<file path="config.mk">
export PLATFORM = asap7
export DESIGN_NAME = bus_arbiter
export DESIGN_NICKNAME = d
export VERILOG_FILES = /design/src/rtl/bus_arb_pkg.sv /design/src/rtl/bus_arbiter_rr_pick.sv /design/src/rtl/bus_arbiter.sv
export SDC_FILE = /design/constraint.sdc
export NUM_CORES = 1
export LEC_CHECK = 0
export BUFFER_PORTS_ARGS = -buffer_cell BUFx2_ASAP7_75t_R
export CORE_MARGIN = 0.5
export CORE_UTILIZATION = 50
export CORNER = BC
export DETAILED_ROUTE_END_ITERATION = 8
export PLACE_DENSITY = 0.67
export SLEW_MARGIN = 25
export SYNTH_ARGS = -nofsm -noshare
export SYNTH_HDL_FRONTEND = slang
export SYNTH_SLANG_ARGS = --single-unit
</file>
<file path="constraint.sdc">
# times in ps, capacitances in fF
create_clock -name clk -period 955 [get_ports clk]
set_input_delay 191 -clock clk [delete_from_list [all_inputs] [get_ports clk]]
set_output_delay 191 -clock clk [all_outputs]
set_load 2 [all_outputs]
</file>
<file path="src/rtl/bus_arb_pkg.sv">
// bus_arb_pkg: shared state type and constants for the bus arbiter.
// Revision: 1.0
`default_nettype none

package bus_arb_pkg;

  typedef enum logic [0:0] {
    ARB_IDLE  = 1'b0,
    ARB_GRANT = 1'b1
  } bus_arb_state_t;

  localparam int             BUS_N_SRC    = 32;
  localparam int             BUS_SEL_W    = 5;
  localparam logic [4:0]     BUS_SEL_IDLE = 5'b11111;

endpackage

`default_nettype wire

</file>
<file path="src/rtl/bus_arbiter_rr_pick.sv">
// rr_pick: combinational round-robin picker (rotate, priority-find, un-rotate).
// Revision: 1.0
`default_nettype none

module rr_pick
  import bus_arb_pkg::*;
(
  input  logic [BUS_N_SRC-1:0] req,
  input  logic [BUS_SEL_W-1:0] ptr,
  output logic                 any,
  output logic [BUS_SEL_W-1:0] idx,
  output logic [BUS_N_SRC-1:0] win
);

  logic [BUS_N_SRC-1:0] w_rot;
  logic [BUS_SEL_W-1:0] w_ridx;
  logic                 w_found;

  // Bit 0 of the rotated vector is the source at ptr.
  assign w_rot = BUS_N_SRC'({req, req} >> ptr);

  always_comb begin
    w_ridx  = '0;
    w_found = 1'b0;
    for (int i = 0; i < BUS_N_SRC; i++) begin
      if (!w_found && w_rot[i]) begin
        w_ridx  = BUS_SEL_W'(i);
        w_found = 1'b1;
      end
    end
  end

  assign any = |req;
  assign idx = w_ridx + ptr;
  assign win = any ? (BUS_N_SRC'(1) << idx) : '0;

endmodule

`default_nettype wire

</file>
<file path="src/rtl/bus_arbiter.sv">
// bus_arbiter: round-robin bus arbiter with registered one-hot grant and select.
// Optional forced release compiled in with macro BUS_ARB_TIMEOUT_EN. Revision: 1.0
`default_nettype none

module bus_arbiter
  import bus_arb_pkg::*;
#(
  parameter int N_SRC    = 32,
  parameter int MAX_HOLD = 16
) (
  input  logic                 clk,
  input  logic                 clr,
  input  logic [N_SRC-1:0]     req,
  input  logic                 done,
  output logic [N_SRC-1:0]     grant,
  output logic [BUS_SEL_W-1:0] sel,
  output logic                 valid,
  output logic                 timeout
);

  bus_arb_state_t       r_state, w_state_nxt;
  logic [N_SRC-1:0]     r_grant, w_grant_nxt;
  logic [BUS_SEL_W-1:0] r_sel, w_sel_nxt;
  logic                 r_valid, w_valid_nxt;
  logic [BUS_SEL_W-1:0] r_ptr, w_ptr_nxt;
  logic                 w_release;
  logic                 w_any;
  logic [BUS_SEL_W-1:0] w_idx;
  logic [N_SRC-1:0]     w_win;

  // MAX_HOLD outside 2..255 is unsupported; this block only marks that range.
  if (MAX_HOLD < 2 || MAX_HOLD > 255) begin : g_bad_max_hold
  end

`ifdef BUS_ARB_TIMEOUT_EN
  localparam logic [7:0] c_hold_last = 8'(MAX_HOLD - 1);
  logic [7:0] r_cnt, w_cnt_nxt;
  logic       r_timeout, w_timeout_nxt;
`endif

  rr_pick u_pick (
    .req (req),
    .ptr (r_ptr),
    .any (w_any),
    .idx (w_idx),
    .win (w_win)
  );

  assign w_release = done | ~req[r_sel];

  always_comb begin
    w_state_nxt = r_state;
    w_grant_nxt = r_grant;
    w_sel_nxt   = r_sel;
    w_valid_nxt = r_valid;
    w_ptr_nxt   = r_ptr;
`ifdef BUS_ARB_TIMEOUT_EN
    w_cnt_nxt     = r_cnt;
    w_timeout_nxt = 1'b0;
`endif
    case (r_state)
      ARB_IDLE: begin
        if (w_any) begin
          w_state_nxt = ARB_GRANT;
          w_grant_nxt = w_win;
          w_sel_nxt   = w_idx;
          w_valid_nxt = 1'b1;
          w_ptr_nxt   = w_idx + 5'd1;
`ifdef BUS_ARB_TIMEOUT_EN
          w_cnt_nxt   = '0;
`endif
        end
      end
      ARB_GRANT: begin
        // Normal release wins over a forced release on the same cycle.
        if (w_release) begin
          w_state_nxt = ARB_IDLE;
          w_grant_nxt = '0;
          w_sel_nxt   = BUS_SEL_IDLE;
          w_valid_nxt = 1'b0;
        end
`ifdef BUS_ARB_TIMEOUT_EN
        else if (r_cnt == c_hold_last) begin
          w_state_nxt   = ARB_IDLE;
          w_grant_nxt   = '0;
          w_sel_nxt     = BUS_SEL_IDLE;
          w_valid_nxt   = 1'b0;
          w_timeout_nxt = 1'b1;
        end else begin
          w_cnt_nxt = r_cnt + 8'd1;
        end
`endif
      end
      default: w_state_nxt = ARB_IDLE;
    endcase
  end

  always_ff @(posedge clk) begin
    if (clr) begin
      r_state <= ARB_IDLE;
      r_grant <= '0;
      r_sel   <= BUS_SEL_IDLE;
      r_valid <= 1'b0;
      r_ptr   <= '0;
`ifdef BUS_ARB_TIMEOUT_EN
      r_cnt     <= '0;
      r_timeout <= 1'b0;
`endif
    end else begin
      r_state <= w_state_nxt;
      r_grant <= w_grant_nxt;
      r_sel   <= w_sel_nxt;
      r_valid <= w_valid_nxt;
      r_ptr   <= w_ptr_nxt;
`ifdef BUS_ARB_TIMEOUT_EN
      r_cnt     <= w_cnt_nxt;
      r_timeout <= w_timeout_nxt;
`endif
    end
  end

  assign grant = r_grant;
  assign sel   = r_sel;
  assign valid = r_valid;
`ifdef BUS_ARB_TIMEOUT_EN
  assign timeout = r_timeout;
`else
  assign timeout = 1'b0;
`endif

endmodule

`default_nettype wire

</file>
-- Word level (Yosys, flattened, before mapping)
Cells that the tools add are included.
- word-level logic and storage cells: 156
- bits in registers: 44
- bits of input ports: 35
- output and inout port bits: 39
- shifts and indexed selects: 2
- order comparisons: 1
- add/subtract/negate cells: 2
- mux-type cells: 76
- reduce and logical (&&, ||, !) cells: 65
- bitwise gates (word level): 3
- equality and inequality tests: 2
- operators with widths (cell ; number):
    $mux W5 ; 18
    $mux W32 ; 2
    $pmux W32 S2 ; 1
    $shr A64 B5 Y32 ; 1
    $mux W1 ; 37
    $mux W4 ; 8
    $reduce_or A32 Y1 ; 1
    $shl A1 B5 Y32 const A ; 1
    $logic_and A1 B1 Y1 ; 31
    $logic_not A1 Y1 ; 31
    $mux W3 ; 4
    $pmux W5 S2 ; 1
    $lt A5 B6 Y1 const B ; 1
    $add A5 B1 Y5 const B ; 1
    $add A5 B5 Y5 ; 1
    $bmux W1 S5 ; 1
    $mux W2 ; 2
    $ne A2 B1 Y1 const B ; 2
    $pmux W1 S2 ; 2
    $reduce_and A2 Y1 ; 2
    $not A1 Y1 ; 2
    $or A1 B1 Y1 ; 1

-- Depth between registers and ports, before layout
Gate-level depths: netlist of the first run.
- word-level depth: 99
- gate-level depth with buffers: 22
- gate-level depth less buffers: 18

-- By module
From an unflattened synthesis of the first run, not the netlist that was laid out.
- cells, all modules: 787
- area total of the unflattened synthesis: 85.730 um^2
- modules (own cells, without submodules) (module ; instances ; area each (um^2) ; seq. area each (um^2) ; cells each):
    rr_pick ; 1 ; 56.687 ; 0.000 ; 566
    bus_arbiter ; 1 ; 29.043 ; 12.830 ; 221

-- Least setup slack after synthesis of the first run
OpenSTA, ideal clock, no wires.
- kind: in2reg
- start: input req[26]
- end: register r_grant[23], in the netlist grant[23]
- data arrival time: 585.3 ps
- stages on the path: 19
- required time: 939.9 ps
- library setup time: 15.1 ps
- path buffers: 1
- slack: 354.6 ps
- cells stage by stage: NAND2x1 > OA211x2 > OR3x1 > AO33x2 > AO221x1 > OA31x2 > OA211x2 > OA221x2 > AO221x1 > AND2x2 > FAx1 > INVx1 > AND3x1 > AOI211x1 > OAI22x1 > XNOR2x2 > BUFx3 > AND4x1 > OA21x2
- longest elaborated chain between the ends: 99
- elaborated cells on any way between the ends: 137
- those cells by class: 1 x add/sub; 2 x eq/ne; 2 x shift; 66 x mux; 2 x bitwise; 64 x reduce/logical
- RTL lines (element ; line ; RTL):
    from (decl) ; bus_arbiter.sv:13 ; input logic [N_SRC-1:0] req,
    $shr A64 B5 Y32 ; bus_arbiter_rr_pick.sv:20 ; assign w_rot = BUS_N_SRC'({req, req} >> ptr);
    $mux W1 ; bus_arbiter_rr_pick.sv:26 ; if (!w_found && w_rot[i]) begin
    $logic_not A1 Y1 ; bus_arbiter_rr_pick.sv:26 ;
    $logic_and A1 B1 Y1 ; bus_arbiter_rr_pick.sv:26 ;
    $mux W1 ; bus_arbiter_rr_pick.sv:26 ;
    $logic_not A1 Y1 ; bus_arbiter_rr_pick.sv:26 ;
    $logic_and A1 B1 Y1 ; bus_arbiter_rr_pick.sv:26 ;
    $mux W1 ; bus_arbiter_rr_pick.sv:26 ;
    (+83 left out) ; -- ;
    $mux W1 ; bus_arbiter_rr_pick.sv:26 ;
    $logic_not A1 Y1 ; bus_arbiter_rr_pick.sv:26 ;
    $logic_and A1 B1 Y1 ; bus_arbiter_rr_pick.sv:26 ;
    $mux W5 ; bus_arbiter_rr_pick.sv:26 ;
    $add A5 B5 Y5 ; bus_arbiter_rr_pick.sv:34 ; assign idx = w_ridx + ptr;
    $shl A1 B5 Y32 ; bus_arbiter_rr_pick.sv:35 ; assign win = any ? (BUS_N_SRC'(1) << idx) : '0;
    $mux W32 ; bus_arbiter.sv:63 ; if (w_any) begin
    $pmux W32 S2 ; bus_arbiter.sv:61 ; case (r_state)
    to (signal assigned) ; bus_arbiter.sv:111 ; r_grant <= w_grant_nxt;
    to (decl) ; bus_arbiter.sv:22 ; logic [N_SRC-1:0] r_grant, w_grant_nxt;
Several ways; a longest one is shown, not always the timed one. The select of a mux whose other input is x is not followed.
A chain may end at the register's enable or synchronous reset.

-- Worst setup path after layout of the first run
- start: register r_ptr[3]
- end: register r_grant[12], in the netlist grant[12]
- longest elaborated chain between the ends: 99
- elaborated cells on any way between the ends: 129
- those cells by class: 1 x add/sub; 2 x shift; 64 x mux; 62 x reduce/logical
- RTL lines (element ; line ; RTL):
    from (decl) ; bus_arbiter.sv:25 ; logic [BUS_SEL_W-1:0] r_ptr, w_ptr_nxt;
    from (signal assigned) ; bus_arbiter.sv:114 ; r_ptr <= w_ptr_nxt;
    $shr A64 B5 Y32 ; bus_arbiter_rr_pick.sv:20 ;
    $mux W1 ; bus_arbiter_rr_pick.sv:26 ;
    $logic_not A1 Y1 ; bus_arbiter_rr_pick.sv:26 ;
    $logic_and A1 B1 Y1 ; bus_arbiter_rr_pick.sv:26 ;
    $mux W1 ; bus_arbiter_rr_pick.sv:26 ;
    $logic_not A1 Y1 ; bus_arbiter_rr_pick.sv:26 ;
    $logic_and A1 B1 Y1 ; bus_arbiter_rr_pick.sv:26 ;
    $mux W1 ; bus_arbiter_rr_pick.sv:26 ;
    (+83 left out) ; -- ;
    $mux W1 ; bus_arbiter_rr_pick.sv:26 ;
    $logic_not A1 Y1 ; bus_arbiter_rr_pick.sv:26 ;
    $logic_and A1 B1 Y1 ; bus_arbiter_rr_pick.sv:26 ;
    $mux W5 ; bus_arbiter_rr_pick.sv:26 ;
    $add A5 B5 Y5 (*) ; bus_arbiter_rr_pick.sv:34 ;
    $shl A1 B5 Y32 (*) ; bus_arbiter_rr_pick.sv:35 ;
    $mux W32 (*) ; bus_arbiter.sv:63 ;
    $pmux W32 S2 (*) ; bus_arbiter.sv:61 ;
Every way passes the cells marked *; elsewhere a longest branch is shown, timed or not. The select of a mux whose other input is x is not followed.

==> results of run 1 <==
==> worst min-delay path, cell delays in order, from the launching register on <==
cell and delay (ps):
DFFHQNx1 37, INVx1 7, AO32x1 14
==> state kept, by name (all words and copies together), names as in the netlist <==
register / cells
grant: 32
r_ptr: 5
r_state: 1
sel: 5
valid: 1
==> layout by cell type, fill, tap and decap left out, types with 8 or more instances in the layout <==
cell type  instances
OA211x2           88
INVx1             84
NAND2x1           75
BUFx2             72
AND4x1            70
OR3x1             63
OR4x1             48
OA21x2            47
AO21x1            47
DFFHQNx1          42
AND2x2            38
AO32x1            31
AND3x1            29
NOR3x1            25
NOR2x1            25
OR2x2             20
AOI21x1           15
AO33x2            10
OAI21x1            9
AO221x1            8
==> kinds of logic (layout without fill, tap and decap cells) <==
| family | Yosys count | after routing | synth area share (%) |
|---|---|---|---|
| flip-flops | 44 | 44 | 13.39 |
| buffers and inverters | 153 | 173 | 9.495 |
| AND/OR/NAND/NOR | 403 | 403 | 40.98 |
| adder cells (fa/ha/maj) | 2 | 2 | 0.4260 |
| other | 1 | 1 | 0.04565 |
| AO/OA/AOI/OAI | 280 | 280 | 34.31 |
| XOR/XNOR | 8 | 8 | 1.354 |
==> path summary, 6_finish.rpt <==
check                                            start                endpoint  slack (ps)  cells after the start
worst max-delay path             r_ptr[3]$_SDFFE_PP0P_  grant[12]$_SDFFE_PP0P_         267                     18
worst min-delay path            grant[19]$_SDFFE_PP0P_  grant[19]$_SDFFE_PP0P_          45                      2
worst max register to register   r_ptr[3]$_SDFFE_PP0P_  grant[12]$_SDFFE_PP0P_         267                     18
worst min register to register  grant[19]$_SDFFE_PP0P_  grant[19]$_SDFFE_PP0P_          45                      2
==> through the flow <==
step | instance area (um2) | cells
3_3_place_gp | 99.38 | 1005
5_1_grt | 100.5 | 1013
2_1_floorplan | 95.82 | 891
6_report | 100.5 | 1013
4_1_cts | 100.5 | 1013
3_5_place_dp | 99.38 | 1005
==> report_power, final <==
group | internal [uW] | total (uW) | switching, uW
Sequential | 94.3 | 127 | 32.7
Clock | 28.1 | 54.0 | 25.9
Combinational | 404 | 898 | 494
Total | 527 | 1080 | 552
==> routing by layer <==
metal / share of wire [%] / vias up / GRT usage (%)
M1: - / 3431 / -
M2: 37 / 5114 / 37.04
M3: 47 / 873 / 27.29
M4: 14 / 88 / 3.866
M5: 2.3 / 2 / 2.457
M6: 0.071 / 0 / 0
M7: 0 / - / 0
==> final cells by class <==
cell class	count	area (um2)	area share, %
clock buffers	6	0.9477	0.9428
clock inverters	2	0.1895	0.1886
inverters	86	3.791	3.771
multi-input cells	693	73.85	73.47
flip-flops and latches	44	12.86	12.79
well taps	102	2.974	2.959
tie cells	1	0.04374	0.04352
repair buffers	79	5.861	5.831
==> metrics.txt, run 1 <==
final worst slack 267.3 ps; Placeable Area 189.6 um2; maxcap violations 0; M3 wire len 1313 um; Antenna diodes 0; sum of routed wire segments on M2 1042 um; pre-CTS setup slack 273.6 ps; port buffer count 72; Synth async-reset ratio 0%; Syn Nets 928; largest net degree at the start of global routing 76; Yosys top cell area share 13.39%; Clock Skews 3.331 ps; Slew @ Worst Pin 227.2 ps; Crit. End Element flop; Critical Path Fanout Max 43; HPWL Detailed 2171 um; Total Power 1079 uW; RSZ-0062 raised after global routing false; CP arrival 731 ps; Top Family by Delay on Critical Path compound AO/OA/AOI/OAI gates; Worst Hold Class flop to flop; H-tree Lvls 2; post-synthesis sequential area ratio 13.39%; syn avg cell area 0.1075 um2; critical path's largest stage delay 119 ps; Synth Flop Type DFFHQNx1; WS Path Type flop to flop; Rel. slew slack 29.01%; top cells by count, synth OA211x2, INVx1, NAND2x1, AND4x1, OR3x1; number of cell rows 51; global-route wire length before repair 4153 um; Die Y 14.84 um; # clock sinks 44; Post-CTS Repair Setup Buffers 0; Peak supply drop 2.793 mV; CP Buf/Inv Count 2; static leakage 0.06590 uW; Fill cells 1152; post-synth top area cell DFFHQNx1; post-DR wirelength/cell 2.787 um; Core Util, Final 53.01%; fin. max-slew vios 0; vias in the first global route 7752; post-CTS resize count 0; post-synth cell types 42; synthesized area 95.82 um2; hold_ws 44.55 ps; Final min period 687.7 ps; CTS tree built; Clk pin slew, worst setup/hold paths 22 ps; routed wire length 2823 um; flop and latch count out of synthesis 44; clk buf depth 2; die width 14.84 um; status complete, no violations; Final Hold Viols 0; CTS Buf Count 5; Post-CTS Hold Fix Bufs 0; Clock Latency Late Sink 44 ps; grt ovf 0; count leader, synth OA211x2; NumNets Final 947; drt drc 0; Die ar. 220.3 um2; CP max stage cell DFFHQNx1; Tcrit/Tclk final 72.01%; pwr/cell area 10740 nW/um2; root buf cell BUFx4; Syn Inst Count 891; gr usage total 14.54%; post-route ant nets 0; share of post-route cells with drive strength above 1 34.47%; TritonRoute pass-1 iters 4; highest clock rate 1.454 GHz; critical-path cell list INVx2 -> OA211x2 -> OR3x1 -> AO33x2 -> AO221x1 -> OA31x2 -> OA211x2 -> OA221x2 -> AO221x1 -> AND2x2 -> FAx1 -> INVx1 -> AND3x1 -> AOI211x1 -> OAI22x1 -> XNOR2x2 -> NOR2x1 -> AO32x1; Final Setup Violations 0; YS warnings 1; Starting Density 50.53%; Final Wtd Congestion 0.6584; critical path required time 998 ps; DR iter-0 viols 367; I/O pin total 74; WL M4 399 um; Post-Route Setup TNS 0 ps; CP startpoint kind flop; ranking of synthesized cells by area DFFHQNx1, OA211x2, AND4x1, NAND2x1, OR3x1; drt via density 9.386; Area growth, synth to finish 4.900%; via count 9508
Note: power is estimated with default switching activity, not from simulation.
==> inputs of run 2 (changes only) <==
clock period = 650 ps   (was 955 ps; I/O delays follow)
==> run 2 against run 1 <==
Combinational power is 50% higher. Setup slack got worse by 190 ps. Register-to-register slack worse by 190 ps. Critical path type unchanged. Largest cell class unchanged. Highest routed layer is now M5.
==> metrics.txt, run 2 (synthesis gave the netlist of run 1 again) <==
status complete, no violations; Clk pin slew, worst setup/hold paths 19 ps; critical path required time 692 ps; Rel. slew slack 35.88%; share of post-route cells with drive strength above 1 34.90%; I/O pin total 74; pwr/cell area 15810 nW/um2; Total Power 1600 uW; CP Buf/Inv Count 2; clk buf depth 2; sequential cell area 12.86 um2; Critical Path Fanout Max 34; drt drc 0; worst reg2reg startpoint r_ptr[1]$_SDFFE_PP0P_; Tcrit/Tclk final 88.68%; H-tree Lvls 2; Starting Density 50.53%; Worst Hold Class flop to flop; vias in the first global route 7826; Post-CTS Repair Setup Buffers 0; Antenna diodes 0; final worst slack 73.61 ps; Post-Route Setup TNS 0 ps; Core Util, Final 53.38%; TritonRoute pass-1 iters 6; area of the multi-input gates 73.85 um2; Placeable Area 189.6 um2; root buf cell BUFx4; CP startpoint kind flop; drt via density 9.412; largest net degree at the start of global routing 68; Final Setup Violations 0; fin. max-slew vios 0; Die ar. 220.3 um2; Post-CTS Hold Fix Bufs 0; HPWL Detailed 2214 um; Slew @ Worst Pin 205.2 ps; gr usage total 14.79%; CTS Buf Count 5; # clock sinks 44; CTS tree built; max reg flops 32; Final Hold Viols 0; RSZ-0062 raised after global routing false; hold_ws 43.95 ps; Crit. End Element flop; DR iter-0 viols 466; post-route ant nets 0; number of cell rows 51; Die Y 14.84 um; hold path start grant[25]$_SDFFE_PP0P_; Clock Latency Late Sink 43 ps; Peak supply drop 3.758 mV; static leakage 0.06668 uW; global-route wire length before repair 4215 um; critical-path cell list BUFx3 -> NAND2x1 -> OA211x2 -> OR3x1 -> AO33x2 -> AO221x1 -> OA31x2 -> OA211x2 -> OA221x2 -> AO221x1 -> AND2x2 -> FAx1 -> INVx1 -> AND3x1 -> AOI211x1 -> OAI22x1 -> XNOR2x2 -> NOR2x1 -> AO32x1; routed wire length 2871 um; NumNets Final 953; post-DR wirelength/cell 2.817 um; maxcap violations 0; Worst Setup SP r_ptr[1]$_SDFFE_PP0P_; highest clock rate 1.735 GHz; Top Family by Delay on Critical Path compound AO/OA/AOI/OAI gates; most frequent cells in the layout OA211x2, INVx1, NAND2x1, BUFx2, AND4x1; die width 14.84 um; grt ovf 0; critical path's largest stage delay 69 ps; CP max stage cell DFFHQNx2; Clock Skews 2.789 ps; Final Wtd Congestion 0.6715; pre-CTS setup slack 61.49 ps; Fill cells 1098; port buffer count 72; most common cell after layout, fill and taps aside OA211x2; Final min period 576.4 ps; CP arrival 618 ps; Area growth, synth to finish 5.629%; WS Path Type flop to flop; via count 9591; post-CTS resize count 0
run 2: cell count changes in the layout (fill, tap and decap cells not counted):
| cell | change |
|---|---|
| BUFx3 | +5 |
| BUFx12 | +1 |
| BUFx2 | +1 |
| BUFx6f | +1 |
| INVx3 | -1 |
| INVx6 | -1 |
run 2: layer usage:
layer  GRT usage (%)  up-vias  routed length [um]
M5             2.219        0                  59
M2             38.50     5106                1079
M7                 0        -                   0
M1                 -     3444                   -
M3             27.97      956                1328
M4             3.054       85                 403
M6                 0        0                   0
run 2: tightest hold or removal path, cell delays in order, from the launching register on:
cell      delay (ps)
DFFHQNx1          36
INVx1              7
AO32x1            14
run 2: final cells by class:
type,instances,share of cell area [%]
Sequential cell,44,12.71
Clock buffer,8,1.239
Multi-Input combinational cell,693,72.96
Timing Repair Buffer,85,6.367
Tap cell,102,2.939
Inverter,86,3.745
Tie cell,1,0.04322
run 2: power breakdown:
part	leakage (uW)	switching (uW)	total, uW	internal [uW]
Combinational	0.0584	754	1350	594
Sequential	0.00717	27.1	166	139
Clock	0.00111	35.1	86.2	51.2
run 2: worst paths after layout:
| path | slack, ps | cells past startpoint | to |
|---|---|---|---|
| max | 74 | 19 | grant[8]$_SDFFE_PP0P_ |
| min | 44 | 2 | grant[25]$_SDFFE_PP0P_ |
| max reg2reg | 74 | 19 | grant[8]$_SDFFE_PP0P_ |
| min reg2reg | 44 | 2 | grant[25]$_SDFFE_PP0P_ |
run 2: through the flow:
stage / cell area [um2] / std cells
after CTS: 101.2 / 1019
after detailed placement: 99.96 / 1011
final: 101.2 / 1019
after floorplan: 95.82 / 891
after global routing: 101.2 / 1019
after global placement: 99.96 / 1011
==> inputs of run 3 (changes only) <==
MAX_ROUTING_LAYER = M5   (was default)
==> run 3 against run 2 <==
Global-route usage is 4.3 points higher. Clock power is 30% lower. Power is 1.8% lower. First-iteration DRC count is 9.0% lower. Fmax is 2.0% higher. Sequential power hardly changed. Critical endpoint is now grant[13]$_SDFFE_PP0P_. Combinational power hardly changed. Hold slack better by 0.19 ps.
==> metrics.txt, run 3 (synthesis gave the netlist of run 1 again) <==
max reg flops 32; vias in the first global route 7751; Post-CTS Repair Setup Buffers 0; global-route wire length before repair 4185 um; most common cell after layout, fill and taps aside OA211x2; Placeable Area 189.6 um2; Post-CTS Hold Fix Bufs 0; Final Hold Viols 0; gr usage total 19.07%; clk buf depth 2; HPWL Detailed 2172 um; via count 9459; Starting Density 50.53%; Clock Latency Late Sink 43 ps; hold_ws 44.14 ps; CP startpoint kind flop; R2R setup slack 85 ps; die width 14.84 um; Rel. slew slack 35.63%; routed wire length 2814 um; Top Family by Delay on Critical Path compound AO/OA/AOI/OAI gates; Gate power share 85.4%; RSZ-0062 raised after global routing false; CP arrival 608 ps; Worst Hold Class flop to flop; port buffer count 72; status complete, no violations; CP Buf/Inv Count 2; Critical Path Fanout Max 29; Total Power 1571 uW; CTS Buf Count 5; TritonRoute pass-1 iters 5; Die Y 14.84 um; power share of the sequential group 10.7%; Final min period 565.3 ps; static leakage 0.06622 uW; fin. max-slew vios 0; Die ar. 220.3 um2; NumNets Final 952; Clk pin slew, worst setup/hold paths 20 ps; DR iter-0 viols 424; CTS tree built; maxcap violations 0; critical path required time 692 ps; Pint 756.7 uW; Fill cells 1101; post-DR wirelength/cell 2.764 um; share of post-route cells with drive strength above 1 34.83%; most frequent cells in the layout OA211x2, INVx1, NAND2x1, BUFx2, AND4x1; Post-Route Setup TNS 0 ps; drt drc 0; highest clock rate 1.769 GHz; Final Setup Violations 0; largest net degree at the start of global routing 68; Area growth, synth to finish 5.127%; drt via density 9.292; Final Wtd Congestion 0.7233; Clock power frac 3.8%; Antenna diodes 0; Switch Pwr 814.3 uW; # clock sinks 44; critical-path cell list BUFx3 -> NAND2x1 -> OA211x2 -> OR3x1 -> AO33x2 -> AO221x1 -> OA31x2 -> OA211x2 -> OA221x2 -> AO221x1 -> AND2x2 -> FAx1 -> INVx1 -> AND3x1 -> AOI211x1 -> OAI22x1 -> XNOR2x2 -> NOR2x1 -> AO32x1; Slew @ Worst Pin 206.0 ps; Peak supply drop 3.702 mV; number of cell rows 51; grt ovf 0; Crit. End Element flop; pwr/cell area 15600 nW/um2; root buf cell BUFx4; WS Path Type flop to flop; I/O pin total 74; post-CTS resize count 0; post-route ant nets 0; Clock Skews 2.286 ps; H-tree Lvls 2; critical path's largest stage delay 81 ps; Tcrit/Tclk final 86.97%; CP max stage cell DFFHQNx2; Switching Share 51.83%
-- run 3: worst min-delay path, cell delays in order, from the launching register on --
cell and delay [ps]:
DFFHQNx1 36, INVx1 7, AO32x1 14
-- run 3: power by group through the flow --
stage / registers [uW] / clock network (uW) / logic, uW
floorplan: 153 / 0 / 1190
global placement: 172 / 0 / 1320
detailed placement: 173 / 0 / 1310
CTS: 168 / 60.9 / 1320
global route: 170 / 63.6 / 1380
finish: 168 / 60.4 / 1340
-- run 3: worst paths after layout --
path,startpoint,endpoint,depth (start not counted)
max,r_ptr[1]$_SDFFE_PP0P_,grant[13]$_SDFFE_PP0P_,19
min,grant[17]$_SDFFE_PP0P_,grant[17]$_SDFFE_PP0P_,2
max reg2reg,r_ptr[1]$_SDFFE_PP0P_,grant[13]$_SDFFE_PP0P_,19
min reg2reg,grant[17]$_SDFFE_PP0P_,grant[17]$_SDFFE_PP0P_,2
-- run 3: per-stage QoR --
stage / utilization [%] / instances / setup slack, ps / instance area [um2]
2_1_floorplan: - / 891 / 110.6 / 95.82
3_3_place_gp: 52.70 / 1010 / 68.07 / 99.93
3_5_place_dp: 52.70 / 1010 / 65.38 / 99.93
4_1_cts: 53.13 / 1018 / 92.00 / 100.7
5_1_grt: 53.13 / 1018 / 69.33 / 100.7
6_report: 53.13 / 1018 / 84.72 / 100.7
-- run 3: per-layer routing --
layer	global-route usage (%)	routed length, um
M7	-	0
M5	2.329	62
M4	2.701	383
M2	38.82	1070
M6	-	0
M3	27.55	1298
-- run 3: final cells by class --
type                    instances  area [um2]  share of cell area (%)
clock buffers                   6      0.6269                  0.6224
tie cells                       1     0.04374                 0.04342
inverters                      86       3.791                   3.763
clock inverters                 2      0.1750                  0.1737
flip-flops and latches         44       12.86                   12.77
repair buffers                 84       6.415                   6.369
multi-input cells             693       73.85                   73.31
well taps                     102       2.974                   2.953
